**src/rtl/car_controller.sv**
```systemverilog
// car_controller: single elevator car that travels floor by floor, stops for matching calls,
// holds the door open for a dwell time and pulses clear masks for the calls it served.
module car_controller #(
  parameter int FLOOR_TICKS = 8,
  parameter int DOOR_TICKS  = 6
) (
  input  logic        clk,
  input  logic        reset,
  input  logic        enable,
  input  logic [1:0]  nextDirection,
  input  logic [13:0] floorButton,
  input  logic [7:1]  internalButton,
  output logic [2:0]  currentFloor,
  output logic [1:0]  currentDirection,
  output logic        move,
  output logic        doorState,
  output logic [13:0] clearFloorButton,
  output logic [7:1]  clearInternalButton
);
  localparam int MAXT = FLOOR_TICKS > DOOR_TICKS ? FLOOR_TICKS : DOOR_TICKS;
  localparam int CW = $clog2(MAXT) + 1;
  localparam logic [CW-1:0] TRAVEL_LOAD = CW'(FLOOR_TICKS - 1);
  localparam logic [CW-1:0] DWELL_LOAD = CW'(DOOR_TICKS - 1);
  localparam logic [1:0] STOP = 2'b00, UP = 2'b10, DOWN = 2'b01;
  localparam logic [13:0] UP_BITS = 14'h2AAA, DOWN_BITS = 14'h1555;
  typedef enum logic [1:0] {IDLE, TRAVEL, ARRIVE, OPEN} state_t;
  state_t state_q;
  logic [2:0] floor_q;
  logic [1:0] dir_q;
  logic move_q, door_q;
  logic [CW-1:0] travel_q, dwell_q;
  logic [13:0] clr_fb_q, mask_fb_q;
  logic [7:1] clr_in_q, mask_in_q;
  logic [1:0] next_dir;
  logic [7:1] cab_bit;
  logic [13:0] hall_both, arr_fb;
  logic cab, edge_floor, idle_call, go_travel, arr_match, pulsing, retrig;
  logic [2:0] floor_d;
  always_comb begin
    next_dir = nextDirection == 2'b11 ? STOP : nextDirection;
    cab_bit = 7'(1) << (floor_q - 3'd1);
    hall_both = 14'(3) << {floor_q - 3'd1, 1'b0};
    cab = |(internalButton & cab_bit);
    edge_floor = floor_q == 3'd1 || floor_q == 3'd7;
    arr_fb = floorButton & hall_both &
             ((UP_BITS & {14{dir_q == UP || edge_floor}}) | (DOWN_BITS & {14{dir_q == DOWN || edge_floor}}));
    arr_match = cab || |arr_fb;
    idle_call = cab || |(floorButton & hall_both);
    go_travel = (next_dir == UP && floor_q < 3'd7) || (next_dir == DOWN && floor_q > 3'd1);
    floor_d = dir_q == UP && floor_q < 3'd7 ? floor_q + 3'd1 :
              dir_q == DOWN && floor_q > 3'd1 ? floor_q - 3'd1 : floor_q;
    // A button still lit during its own clear pulse is the old call, not a new press.
    pulsing = |clr_fb_q || |clr_in_q;
    retrig = !pulsing && (|(floorButton & mask_fb_q) || |(internalButton & mask_in_q));
  end
  always_ff @(posedge clk) begin
    if (!reset) begin
      state_q <= IDLE;
      floor_q <= 3'd1;
      dir_q <= STOP;
      move_q <= 1'b0;
      door_q <= 1'b0;
      travel_q <= '0;
      dwell_q <= '0;
      clr_fb_q <= '0;
      clr_in_q <= '0;
      mask_fb_q <= '0;
      mask_in_q <= '0;
    end else if (!enable) begin
      clr_fb_q <= '0;
      clr_in_q <= '0;
    end else begin
      clr_fb_q <= '0;
      clr_in_q <= '0;
      case (state_q)
        IDLE: begin
          dir_q <= next_dir;
          if (idle_call) begin
            state_q <= OPEN;
            door_q <= 1'b1;
            dwell_q <= DWELL_LOAD;
            mask_fb_q <= hall_both;
            mask_in_q <= cab_bit;
            clr_fb_q <= hall_both;
            clr_in_q <= cab_bit;
          end else if (go_travel) begin
            state_q <= TRAVEL;
            move_q <= 1'b1;
            travel_q <= TRAVEL_LOAD;
          end
        end
        TRAVEL: begin
          if (travel_q == '0) begin
            state_q <= ARRIVE;
            floor_q <= floor_d;
          end else begin
            travel_q <= travel_q - 1'b1;
          end
        end
        ARRIVE: begin
          move_q <= 1'b0;
          if (arr_match) begin
            state_q <= OPEN;
            door_q <= 1'b1;
            dwell_q <= DWELL_LOAD;
            mask_fb_q <= arr_fb;
            mask_in_q <= cab_bit;
            clr_fb_q <= arr_fb;
            clr_in_q <= cab_bit;
          end else begin
            state_q <= IDLE;
          end
        end
        OPEN: begin
          if (retrig) begin
            dwell_q <= DWELL_LOAD;
            clr_fb_q <= mask_fb_q;
            clr_in_q <= mask_in_q;
          end else if (dwell_q == '0) begin
            state_q <= IDLE;
            door_q <= 1'b0;
          end else begin
            dwell_q <= dwell_q - 1'b1;
          end
        end
        default: state_q <= IDLE;
      endcase
    end
  end
  assign currentFloor = floor_q;
  assign currentDirection = dir_q;
  assign move = move_q;
  assign doorState = door_q;
  assign clearFloorButton = clr_fb_q;
  assign clearInternalButton = clr_in_q;
endmodule

```
**config.mk**
```make
export PLATFORM = asap7
export DESIGN_NAME = car_controller
export DESIGN_NICKNAME = d
export VERILOG_FILES = /design/src/rtl/car_controller.sv
export SDC_FILE = /design/constraint.sdc
export NUM_CORES = 1
export LEC_CHECK = 0
export ABC_AREA = 0
export BUFFER_PORTS_ARGS = -buffer_cell BUFx2_ASAP7_75t_R
export CORE_MARGIN = 3
export CORE_UTILIZATION = 30
export CORNER = TC
export CTS_CLUSTER_SIZE = 10
export DETAILED_ROUTE_END_ITERATION = 8
export PLACE_DENSITY = 0.59
export SLEW_MARGIN = 30
export SYNTH_ARGS = -nofsm -noshare
export SYNTH_HDL_FRONTEND = slang
export SYNTH_SLANG_ARGS = --single-unit
```
**constraint.sdc**
```tcl
# times in ps, capacitances in fF
create_clock -name clk -period 410 [get_ports clk]
set_clock_uncertainty 20 [all_clocks]
set_input_delay 41 -clock clk [delete_from_list [all_inputs] [get_ports clk]]
set_output_delay 41 -clock clk [all_outputs]
set_load 1 [all_outputs]
```
Yosys cells after proc, flatten, opt, wreduce, memory -nomap -nowiden
Index checks and enable logic that the tools add are counted.
Cells by class
  add/subtract/negate cells: 4
  muxes and demuxes: 41
  shift-type cells: 2
  reductions and logical operators: 37
  equal/unequal tests: 20
  $lt $le $gt $ge: 2
  bitwise gates (word level): 6
Operator list (number)
  $mux W14: 5
  $reduce_or A14 Y1: 4
  $and A14 B14 Y14: 3
  $pmux W14 S3: 1
  $mux W7: 5
  $mux W4: 7
  $pmux W14 S2: 1
  $pmux W7 S3: 1
  $reduce_or A7 Y1: 3
  $ne A2 B2 Y1 const B: 8
  $reduce_and A5 Y1: 3
  $and A7 B7 Y7: 2
  $mux W2: 7
  $or A14 B13 Y14: 1
  $pmux W7 S2: 1
  $shl A2 B4 Y14 const A: 1
  $pmux W4 S3: 1
  $reduce_and A4 Y1: 3
  $eq A2 B2 Y1 const B: 5
  $logic_not A4 Y1: 2
  $logic_or A1 B1 Y1: 8
  $pmux W2 S4: 1
  $pmux W4 S2: 1
  $sub A4 B1 Y4 const B: 2
  20 further kinds: 36
Word-level totals
  register bits after elaboration: 59
  output and inout bits: 28
  logic and storage cells: 123
  input port bits: 26

Longest topological paths before layout
Gate-level depths: netlist of the first run.
  word-level depth: 9
  gate-level depth with buffers: 11
  mapped depth without buffers: 7

Worst setup path after synthesis of the first run
Ideal clock, no wire load.
  path type: flip-flop to flip-flop
  start: reg floor_q[1] (netlist: currentFloor[1])
  end: reg mask_in_q[1] (netlist bit)
  path buffers: 3
  period minus slack after synthesis: 356.1 ps
  setup slack: 53.9 ps
  setup time: 18.0 ps
  required time: 372.0 ps
  cell stages (with the launch flop): 11
  arrival: 318.1 ps
  path through: DFFHQNx1 BUFx6f BUFx12f NOR2x1 AND5x1 AOI21x1 AND5x1 AND4x1 BUFx3 OA31x2 OA21x2
On the way
  word-level cells in the longest chain between the ends: 9
  elaborated cells between the ends (all ways): 23
  those cells by class: add/sub (1); eq/ne (4); shift (2); mux (3); bitwise (4); reduce/logical (9)
RTL lines
  start: declaration: line 28  | logic [2:0] floor_q;
  start signal: assignment: line 95  | floor_q <= floor_d;
  branches (longest 9 deep; another with $sub A3 B1 Y3)
  end signal: assignment: line 83  | mask_in_q <= cab_bit;
  end signal: assignment: line 107  | mask_in_q <= cab_bit;
  end: declaration: line 33  | logic [7:1] clr_in_q, mask_in_q;
Several ways; the timed one is not identified. The select of a mux whose other input is x is not followed.
A chain may end at the register's enable or synchronous reset.

Worst setup path after layout of the first run
  start: reg floor_q[2] (netlist: currentFloor[2])
  end: reg mask_fb_q[9]
On the way
  word-level cells in the longest chain between the ends: 9
  elaborated cells between the ends (all ways): 23
  those cells by class: add/sub (1); eq/ne (4); shift (2); mux (3); bitwise (4); reduce/logical (9)
RTL lines
  branches (longest 9 deep; another with $sub A3 B1 Y3)
  end signal: assignment: line 82  | mask_fb_q <= hall_both;
  end signal: assignment: line 106  | mask_fb_q <= arr_fb;
  end: declaration: line 32  | logic [13:0] clr_fb_q, mask_fb_q;
Several ways; the timed one is not identified. The select of a mux whose other input is x is not followed.

==> reports/metrics.yaml, run 1 <==
synth-seq-cells: 59
top_layer: "M5"
yosysUniqueCellTypes: 39
setup_violations: 0
tns_ps: 0
r2r_start: "currentFloor[2]"
synthCells: 497
path_class: "reg2reg"
die_x_um: 20.1
rsz0062_at_grt: "no"
syn_area_um2: 59.8
critPathTopFamily: "simple AND/OR/NAND/NOR gates"
grt_pass1_wl_um: 2350
drtIter0Drc: 145
async_flop_share_pct: 0
min_period_ps: 403
io_buffers: 53
cts.sinks: 59
cts_max_level: 3
syn_avg_cell_area_um2: 0.120
clock_latency_ps: 65
fill_cells: 908
leakage_nw: 66.1
critPathMaxFanout: 20
wl_m3_um: 653
dieHeight_um: 20.1
numCtsBuffers: 9
clkTransAtPathRegs_ps: 24
n_antenna_cell: 0
seq_area_frac_synth_pct: 28.8
start_util_pct: 30.9
max-cap-violations: 0
dp_hpwl_um: 1250
cp.arrival_ps: 443
path_buf_inv: 1
grt_start_max_net_pins: 47
ios: 54
vias: 4779
min_delay_path_depth: 3
yosys_warnings: 1
row_count: 51
end_kind: "register"
grt_usage_pct: 4.63
core_um2: 193
drcViolationCount: 0
synth_top_area_cell: "DFFHQNx1"
hold_path.class: "in2reg"
synth_top_area_share_pct: 28.8
vias_per_cell: 7.35
final-hold-violation-count: 0
status: "finished, final reports clean"
critPathSlowestCell: "DFFHQNx1"
cts_tree: "done"
overflow: 0
maxSlewHeadroom_pct: 36.6
place_congestion: 0.572
ys.flop_type: "DFFHQNx1"
reg2reg_to: "mask_fb_q[9]"
grt_pass1_vias: 4210
period_share_pct: 98.3
fmax_mhz: 2480
startpoint_type: "register"
wl_um: 1590
first_pass_iters: 4
reg2reg_depth: 8
clockBufferDepth: 2
ant_nets: 0
path_cells: "BUFx3 -> NOR2x1 -> AND4x1 -> AO21x1 -> OR5x1 -> OR3x1 -> AND3x4 -> OA211x2"
drv_slew: 0
nets: 569
hold_end: "mask_fb_q[12]"
wl_m4_um: 237
cp_slowest_stage_delay_ps: 67
yosysMostFrequentCell: "INVx1"
wl_per_cell_um: 2.45
drive_above_1_share_pct: 42.2
cp.required_ps: 450
holdWs_ps: 10.7
power.density_mw_per_mm2: 6460
ir_drop_mv: 2.79
synthesis.nets: 523
rrSetupSlack_ps: 7
synthTopCellsByArea: "DFFHQNx1 (29%), OA21x2 (7.0%), AND2x2 (5.7%)"
wirelength_m2_um: 630
dieArea_um2: 405
max_slew.worst_pin.slew_ps: 203
area_growth_pct: 11.1
cts_root_buffer: "BUFx4"
netlist_top_cells_count: "INVx1 (63), DFFHQNx1 (59), OA21x2 (41), AND2x2 (39), AND3x1 (36)"
hold_start: "floorButton[12]"
per-stage QoR:
| stage | total power, mW | instance area [um2] | util (%) | std cells | setup WS [ps] |
|---|---|---|---|---|---|
| 2_1_floorplan | 0.265 | 59.8 | - | 497 | 53.9 |
| 3_3_place_gp | 0.279 | 64.0 | 33.1 | 630 | 13.3 |
| 3_5_place_dp | 0.280 | 64.0 | 33.1 | 630 | 11.7 |
| 4_1_cts | 0.431 | 66.2 | 34.3 | 649 | 7.29 |
| 5_1_grt | 0.442 | 66.4 | 34.4 | 650 | 0.565 |
| 6_report | 0.429 | 66.4 | 34.4 | 650 | 6.95 |
worst reg2reg max path, delay by kind of cell (launching register included):
kind	cells	stage delay (ps)
DFF	1	67
AOI/OAI and AO/OA	2	72
and+or+nand+nor	5	202
buffers and inverters	1	37
state kept, by name, indices dropped and copies added (netlist names):
name                 cells
clearInternalButton      7
state_q                  2
travel_q                 4
move                     1
clearFloorButton        14
mask_in_q                7
currentFloor             3
dwell_q                  4
currentDirection         2
mask_fb_q               14
doorState                1
per-layer routing:
| metal | up-vias | GRT usage, % |
|---|---|---|
| M7 | - | 0 |
| M6 | 0 | 0 |
| M5 | 0 | 1.88 |
| M4 | 35 | 2.90 |
| M3 | 346 | 7.62 |
| M2 | 2545 | 10.5 |
| M1 | 1853 | - |
worst max-delay path by stage:
stage,from,to,slack (ps),depth (start not counted)
global placement,currentFloor[2],mask_fb_q[11],13,8
finish,currentFloor[2],mask_fb_q[9],7,8
floorplan,currentFloor[1],mask_in_q[1],54,10
CTS,currentFloor[2],mask_fb_q[11],7,8
detailed placement,currentFloor[2],clearInternalButton[3],12,9
global route,currentFloor[2],mask_fb_q[11],0.6,8
what timing repair did:
action,CTS,global route
setup endpoints to repair,0,12
hold buffers,3,0
endpoints found under the hold margin,2,0
setup buffers,0,1
resized for setup,0,1
cell usage in the layout, fill, tap and decap left out, types with 3 or more instances in the layout:
| cell type | instances |
|---|---|
| BUFx3 | 14 |
| OA211x2 | 21 |
| AOI211x1 | 3 |
| OR3x1 | 8 |
| OAI21x1 | 17 |
| DFFHQNx1 | 59 |
| AND4x1 | 17 |
| AO32x1 | 4 |
| OR5x1 | 3 |
| OA31x2 | 15 |
| BUFx2 | 56 |
| OA21x2 | 41 |
| AO21x1 | 25 |
| AO22x1 | 9 |
| AND2x2 | 39 |
| BUFx4 | 9 |
| OR4x1 | 22 |
| INVx5 | 3 |
| NAND2x1 | 22 |
| AND3x1 | 36 |
| OR2x2 | 13 |
| AOI21x1 | 5 |
| AND5x1 | 7 |
| NOR2x1 | 14 |
| INVx1 | 63 |
logic make-up after synthesis:
group / count (synthesis) / share of synthesized area (%)
simple gates: 183 / 28.4
flops: 59 / 28.8
compound gates: 148 / 30.3
xor+xnor: 2 / 0.537
buf+inv: 105 / 12.0
report_power, final:
part	switching, mW	internal, mW	total (mW)
clock	0.0741	0.0809	0.155
combinational	0.0528	0.0369	0.0897
sequential	0.00549	0.179	0.184
total	0.132	0.297	0.429
layout make-up:
| class | count | area, um2 | area share (%) |
|---|---|---|---|
| Multi-Input combinational cell | 333 | 35.5 | 53.4 |
| Sequential cell | 59 | 17.2 | 25.9 |
| Timing Repair Buffer | 72 | 5.60 | 8.43 |
| Inverter | 68 | 3.12 | 4.70 |
| Tap cell | 102 | 2.97 | 4.48 |
| Clock buffer | 11 | 1.56 | 2.35 |
| Clock inverter | 5 | 0.496 | 0.746 |
Note: power is estimated with default switching activity, not from simulation.
==> run 2: changes to the inputs <==
--- a/config.mk
+++ b/config.mk
@@ -7,12 +7,15 @@
 export LEC_CHECK = 0
 export ABC_AREA = 0
 export BUFFER_PORTS_ARGS = -buffer_cell BUFx2_ASAP7_75t_R
+export CELL_PAD_IN_SITES_DETAIL_PLACEMENT = 0
+export CELL_PAD_IN_SITES_GLOBAL_PLACEMENT = 2
 export CORE_MARGIN = 3
 export CORE_UTILIZATION = 30
 export CORNER = TC
 export CTS_CLUSTER_SIZE = 10
 export DETAILED_ROUTE_END_ITERATION = 8
-export PLACE_DENSITY = 0.59
+export HOLD_SLACK_MARGIN = 3.0
+export PLACE_DENSITY = 0.78
 export SLEW_MARGIN = 30
 export SYNTH_ARGS = -nofsm -noshare
 export SYNTH_HDL_FRONTEND = slang
==> run 2 against run 1 <==
  * Non-clock buffer count grew 2
  * First-iteration DRC count down 34%
  * Routed wire length up 6.2%
  * Design area unchanged
  * Worst hold slack got worse by 1.8 ps
  * Register-to-register slack better by 4 ps
  * Sequential share of layout area stayed put
  * Largest power group unchanged
  * Maximum frequency grew 0.94%
  * Global-route usage up 0.26 points
  * Setup slack better by 3.7 ps
==> reports/metrics.yaml, run 2 (synthesized netlist as in run 1, its figures left out) <==
n_antenna_cell: 0  # unchanged
wl_per_cell_um: 2.59  # +5.9%
dieArea_um2: 405  # unchanged
cp.required_ps: 449  # about the same
nets: 571  # +0.35%
fin_util_pct: 34.4  # unchanged
overflow: 0  # unchanged
multi_input_area_um2: 35.4  # -0.29%
max-cap-violations: 0  # unchanged
area_growth_pct: 11.1  # unchanged
wl_m4_um: 231  # -2.5%
wirelength_m2_um: 679  # +7.8%
place_congestion: 0.576  # +0.75%
cts_tree: "done"
finalWorstSetupSlack_ps: 10.7  # +3.75 ps
fmax_mhz: 2500  # +0.94%
period_share_pct: 97.4  # -0.91 points
power.density_mw_per_mm2: 6110  # -5.4%
path_cells: "INVx3 -> AND3x1 -> BUFx3 -> AO21x1 -> OR5x1 -> OR3x1 -> AND3x2 -> OA211x2"
postCtsSetupBuffers: 0  # unchanged
clock_latency_ps: 66  # about the same
die_x_um: 20.1  # unchanged
wl_um: 1690  # +6.2%
ios: 54  # unchanged
cp.arrival_ps: 439  # -4 ps
min_period_ps: 399  # -3.75 ps
cts_resized: 0  # unchanged
final_cell_mix: "INVx1 (63), DFFHQNx1 (59), BUFx2 (56)"
cts_hold_buf: 3  # unchanged
status: "finished, final reports clean"
critPathMaxFanout: 20  # unchanged
mostFrequentLayoutCell: "INVx1"
maxSlewHeadroom_pct: 34.8  # -1.8 points
wl_m3_um: 714  # +9.3%
ant_nets: 0  # unchanged
setup_violations: 0  # unchanged
path_class: "reg2reg"
grt_pass1_vias: 4314  # +2.5%
start_util_pct: 30.9  # unchanged
drtIter0Drc: 96  # -34%
fill_cells: 970  # +6.8%
cp_slowest_stage_delay_ps: 76  # +9 ps
critPathSlowestCell: "DFFHQNx1"
tns_ps: 0  # unchanged
drive_above_1_share_pct: 42.4  # +0.21 points
cts.sinks: 59  # unchanged
numCtsBuffers: 9  # unchanged
vias: 4817  # +0.80%
hold_path.class: "in2reg"
dpl_cell_area_um2: 64.3  # +0.59%
regArea_um2: 17.2  # unchanged
grt_usage_pct: 4.89  # +0.26 points
io_buffers: 53  # unchanged
grt_start_max_net_pins: 47  # unchanged
grt_pass1_wl_um: 2480  # +5.4%
startpoint_type: "register"
max_slew.worst_pin.slew_ps: 209  # +5.82 ps
first_pass_iters: 5  # +1
post-place-ws_ps: 22.4  # +10.6 ps
cts_max_level: 3  # unchanged
dp_hpwl_um: 1310  # +4.9%
final-hold-violation-count: 0  # unchanged
clkTransAtPathRegs_ps: 26  # +2 ps
end_kind: "register"
drv_slew: 0  # unchanged
cts_root_buffer: "BUFx4"
leakage_nw: 66.1  # about the same
rsz0062_at_grt: "no"
drcViolationCount: 0  # unchanged
row_count: 51  # unchanged
clockBufferDepth: 2  # unchanged
core_um2: 193  # unchanged
stdcell_area_um2: 66.4  # unchanged
vias_per_cell: 7.39  # +0.49%
dieHeight_um: 20.1  # unchanged
ir_drop_mv: 1.67  # -40%
run 2: path summary, 6_finish.rpt:
check | start | end | slack, ps | depth (start not counted)
hold reg to reg | dwell_q[3] | dwell_q[3] | 40 | 1
setup reg to reg | currentFloor[2] | mask_fb_q[6] | 11 | 8
hold / removal | floorButton[13] | mask_fb_q[13] | 9 | 3
setup / recovery | currentFloor[2] | mask_fb_q[6] | 11 | 8
run 2: area by class of cell:
class	instances	share of cell area, %
sequential	59	25.9
inverter	68	4.70
timing repair buffer	74	8.87
clock inverter	7	1.43
tap	102	4.48
clock buffer	9	1.38
multi-input combinational	333	53.2
run 2: critical path: cells and delay by family (launching register included):
| kind | cells | cell delay (ps) |
|---|---|---|
| AOI/OAI and AO/OA | 2 | 70 |
| buffers and inverters | 2 | 56 |
| DFF | 1 | 76 |
| and+or+nand+nor | 4 | 167 |
run 2: power breakdown:
| group | total (mW) | switching [mW] | internal [mW] | leakage, nW |
|---|---|---|---|---|
| Sequential | 0.185 | 0.00602 | 0.179 | 13.0 |
| Clock | 0.131 | 0.0801 | 0.0504 | 2.01 |
| Combinational | 0.0905 | 0.0535 | 0.0369 | 51.0 |
run 2: routing by layer:
metal	vias to the layer above	GRT usage [%]	share of wire, %
M1	1857	-	-
M2	2555	11.1	40
M3	354	8.60	42
M4	51	2.80	14
M5	0	1.43	3.8
M6	0	0	0
M7	-	0	0
run 2: metrics by stage:
| stage | hold slack, ps | power (mW) | instances |
|---|---|---|---|
| final | 8.90 | 0.406 | 652 |
| after global routing | 6.47 | 0.417 | 652 |
| after CTS | 7.10 | 0.408 | 652 |
| after detailed placement | 40.3 | 0.281 | 633 |
| after global placement | 39.4 | 0.281 | 633 |
| after floorplan | 37.4 | 0.265 | 497 |
==> run 3: changes to the inputs <==
--- a/config.mk
+++ b/config.mk
@@ -6,7 +6,6 @@
 export NUM_CORES = 1
 export LEC_CHECK = 0
 export ABC_AREA = 0
-export BUFFER_PORTS_ARGS = -buffer_cell BUFx2_ASAP7_75t_R
 export CELL_PAD_IN_SITES_DETAIL_PLACEMENT = 0
 export CELL_PAD_IN_SITES_GLOBAL_PLACEMENT = 2
 export CORE_MARGIN = 3
@@ -14,8 +13,9 @@
 export CORNER = TC
 export CTS_CLUSTER_SIZE = 10
 export DETAILED_ROUTE_END_ITERATION = 8
+export DONT_BUFFER_PORTS = 1
 export HOLD_SLACK_MARGIN = 3.0
-export PLACE_DENSITY = 0.78
+export PLACE_DENSITY = 0.74
 export SLEW_MARGIN = 30
 export SYNTH_ARGS = -nofsm -noshare
 export SYNTH_HDL_FRONTEND = slang
==> run 3 against run 2 <==
  * Sequential share of layout area increased by 1.1 points
  * Largest power group unchanged
  * Register-to-register slack is essentially flat
  * Global-route usage increased by 0.13 points
  * Maximum frequency is 0.13% lower
  * Setup slack lost 0.51 ps
  * Via count is 2.1% lower
  * Count of clock-buffer cells in the layout grew 3
  * Clock power increased by 27%
  * Largest cell class unchanged
  * Die area unchanged
  * Sequential cell count unchanged
==> reports/metrics.yaml, run 3 (synthesized netlist as in run 1, its figures left out) <==
rsz0062_at_grt: "no"
ir_drop_mv: 1.82  # +8.5%
final_cell_mix: "INVx1 (63), DFFHQNx1 (59), OA21x2 (41)"
final-hold-violation-count: 0  # unchanged
dieHeight_um: 20.1  # unchanged
dieArea_um2: 405  # unchanged
min_period_ps: 400  # +0.515 ps
numCtsBuffers: 9  # unchanged
fmax_mhz: 2500  # -0.13%
drtIter0Drc: 76  # -21%
area_growth_pct: 6.78
clkTransAtPathRegs_ps: 26  # about the same
wl_per_cell_um: 2.90  # +12%
vias: 4717  # -2.1%
fin_util_pct: 33.0  # -1.4 points
end_kind: "register"
dp.cells: 579  # -8.5%
tns_ps: 0  # unchanged
stdcell_area_um2: 63.8  # -3.9%
leakage_nw: 62.6  # -5.3%
drv_slew: 0  # unchanged
io_buffers: 0  # -100%
cts.sinks: 59  # unchanged
first_pass_iters: 4  # -1
power.density_mw_per_mm2: 6850  # +12%
mostFrequentLayoutCell: "INVx1"
vias_per_cell: 7.75  # +4.8%
dpl_cell_area_um2: 60.4  # -6.1%
status: "finished, final reports clean"
cts_tree: "done"
grt_usage_pct: 5.02  # +0.13 points
setup_violations: 0  # unchanged
path_class: "reg2reg"
row_count: 51  # unchanged
drcViolationCount: 0  # unchanged
grt_pass1_vias: 4057  # -6.0%
max-cap-violations: 0  # unchanged
clock_latency_ps: 65  # about the same
nets: 528  # -7.5%
stdcell_count: 609  # -6.6%
startpoint_type: "register"
start_util_pct: 30.9  # unchanged
cp.arrival_ps: 431  # -8 ps
dp_hpwl_um: 1320  # +0.59%
max_slew.worst_pin.slew_ps: 154  # -54.8 ps
maxSlewHeadroom_pct: 51.9  # +17 points
postCtsSetupBuffers: 0  # unchanged
die_x_um: 20.1  # unchanged
wl_um: 1770  # +4.5%
place_congestion: 0.557  # -3.2%
n_antenna_cell: 0  # unchanged
hold_path.class: "in2reg"
grt_pass1_wl_um: 2490  # +0.24%
cp.required_ps: 441  # -8 ps
ant_nets: 0  # unchanged
drive_above_1_share_pct: 37.5  # -4.9 points
critPathMaxFanout: 15  # -25%
ios: 54  # unchanged
clockBufferDepth: 2  # unchanged
core_um2: 193  # unchanged
cts_max_level: 3  # unchanged
grt_start_max_net_pins: 36  # -23%
overflow: 0  # unchanged
period_share_pct: 97.5  # +0.13 points
cts_root_buffer: "BUFx4"
## run 3: worst paths after layout
| path | start | end | slack [ps] | cells past startpoint |
|---|---|---|---|---|
| worst max-delay path | currentFloor[2] | clearFloorButton[4] | 10 | 9 |
| worst max register to register | currentFloor[2] | clearFloorButton[4] | 10 | 9 |
| worst min-delay path | enable | travel_q[1] | 7 | 4 |
| worst min register to register | dwell_q[3] | dwell_q[3] | 40 | 1 |
## run 3: critical path, cell delays in order (launching register included)
cell and delay [ps]:
DFFHQNx1 71, BUFx4f 37, AND2x2 26, AND2x2 30, AOI221x1 30, NAND2x1 33
BUFx3 36, OA211x2 46, AND2x2 31, OA21x2 23
## run 3: cell type report
| class | count | area [um2] |
|---|---|---|
| multi-input combinational | 334 | 35.6 |
| inverter | 68 | 3.12 |
| clock buffer | 12 | 1.76 |
| sequential | 59 | 17.2 |
| tap | 102 | 2.97 |
| fill | 922 | 130 |
| clock inverter | 4 | 0.437 |
| timing repair buffer | 30 | 2.73 |
## run 3: per-stage QoR
| step | setup slack, ps | power (mW) | hold slack [ps] |
|---|---|---|---|
| after floorplan | 53.9 | 0.265 | 37.4 |
| after global placement | 6.13 | 0.271 | 27.4 |
| after detailed placement | 5.10 | 0.271 | 28.4 |
| after CTS | 5.17 | 0.436 | 4.20 |
| after global routing | 2.61 | 0.448 | 3.68 |
| final | 10.2 | 0.437 | 6.90 |
## run 3: where the power goes
group          total (mW)  switching [mW]  internal [mW]
registers           0.183         0.00463          0.179
logic              0.0871          0.0522         0.0349
clock network       0.166          0.0761         0.0903
## run 3: what timing repair did
item,CTS,global route
hold endpoints to repair,42,0
gates resized for setup,0,3
hold buffers,13,0
endpoints found under the setup margin,0,28
## run 3: routing by layer
metal	GRT usage [%]	part of all wire (%)	wire [um]	up-vias
M1	-	-	-	1774
M2	11.7	41	721	2589
M3	8.71	42	749	313
M4	2.52	13	229	41
M5	1.69	3.8	67	0
M6	0	0	0	0
M7	0	0	0	-
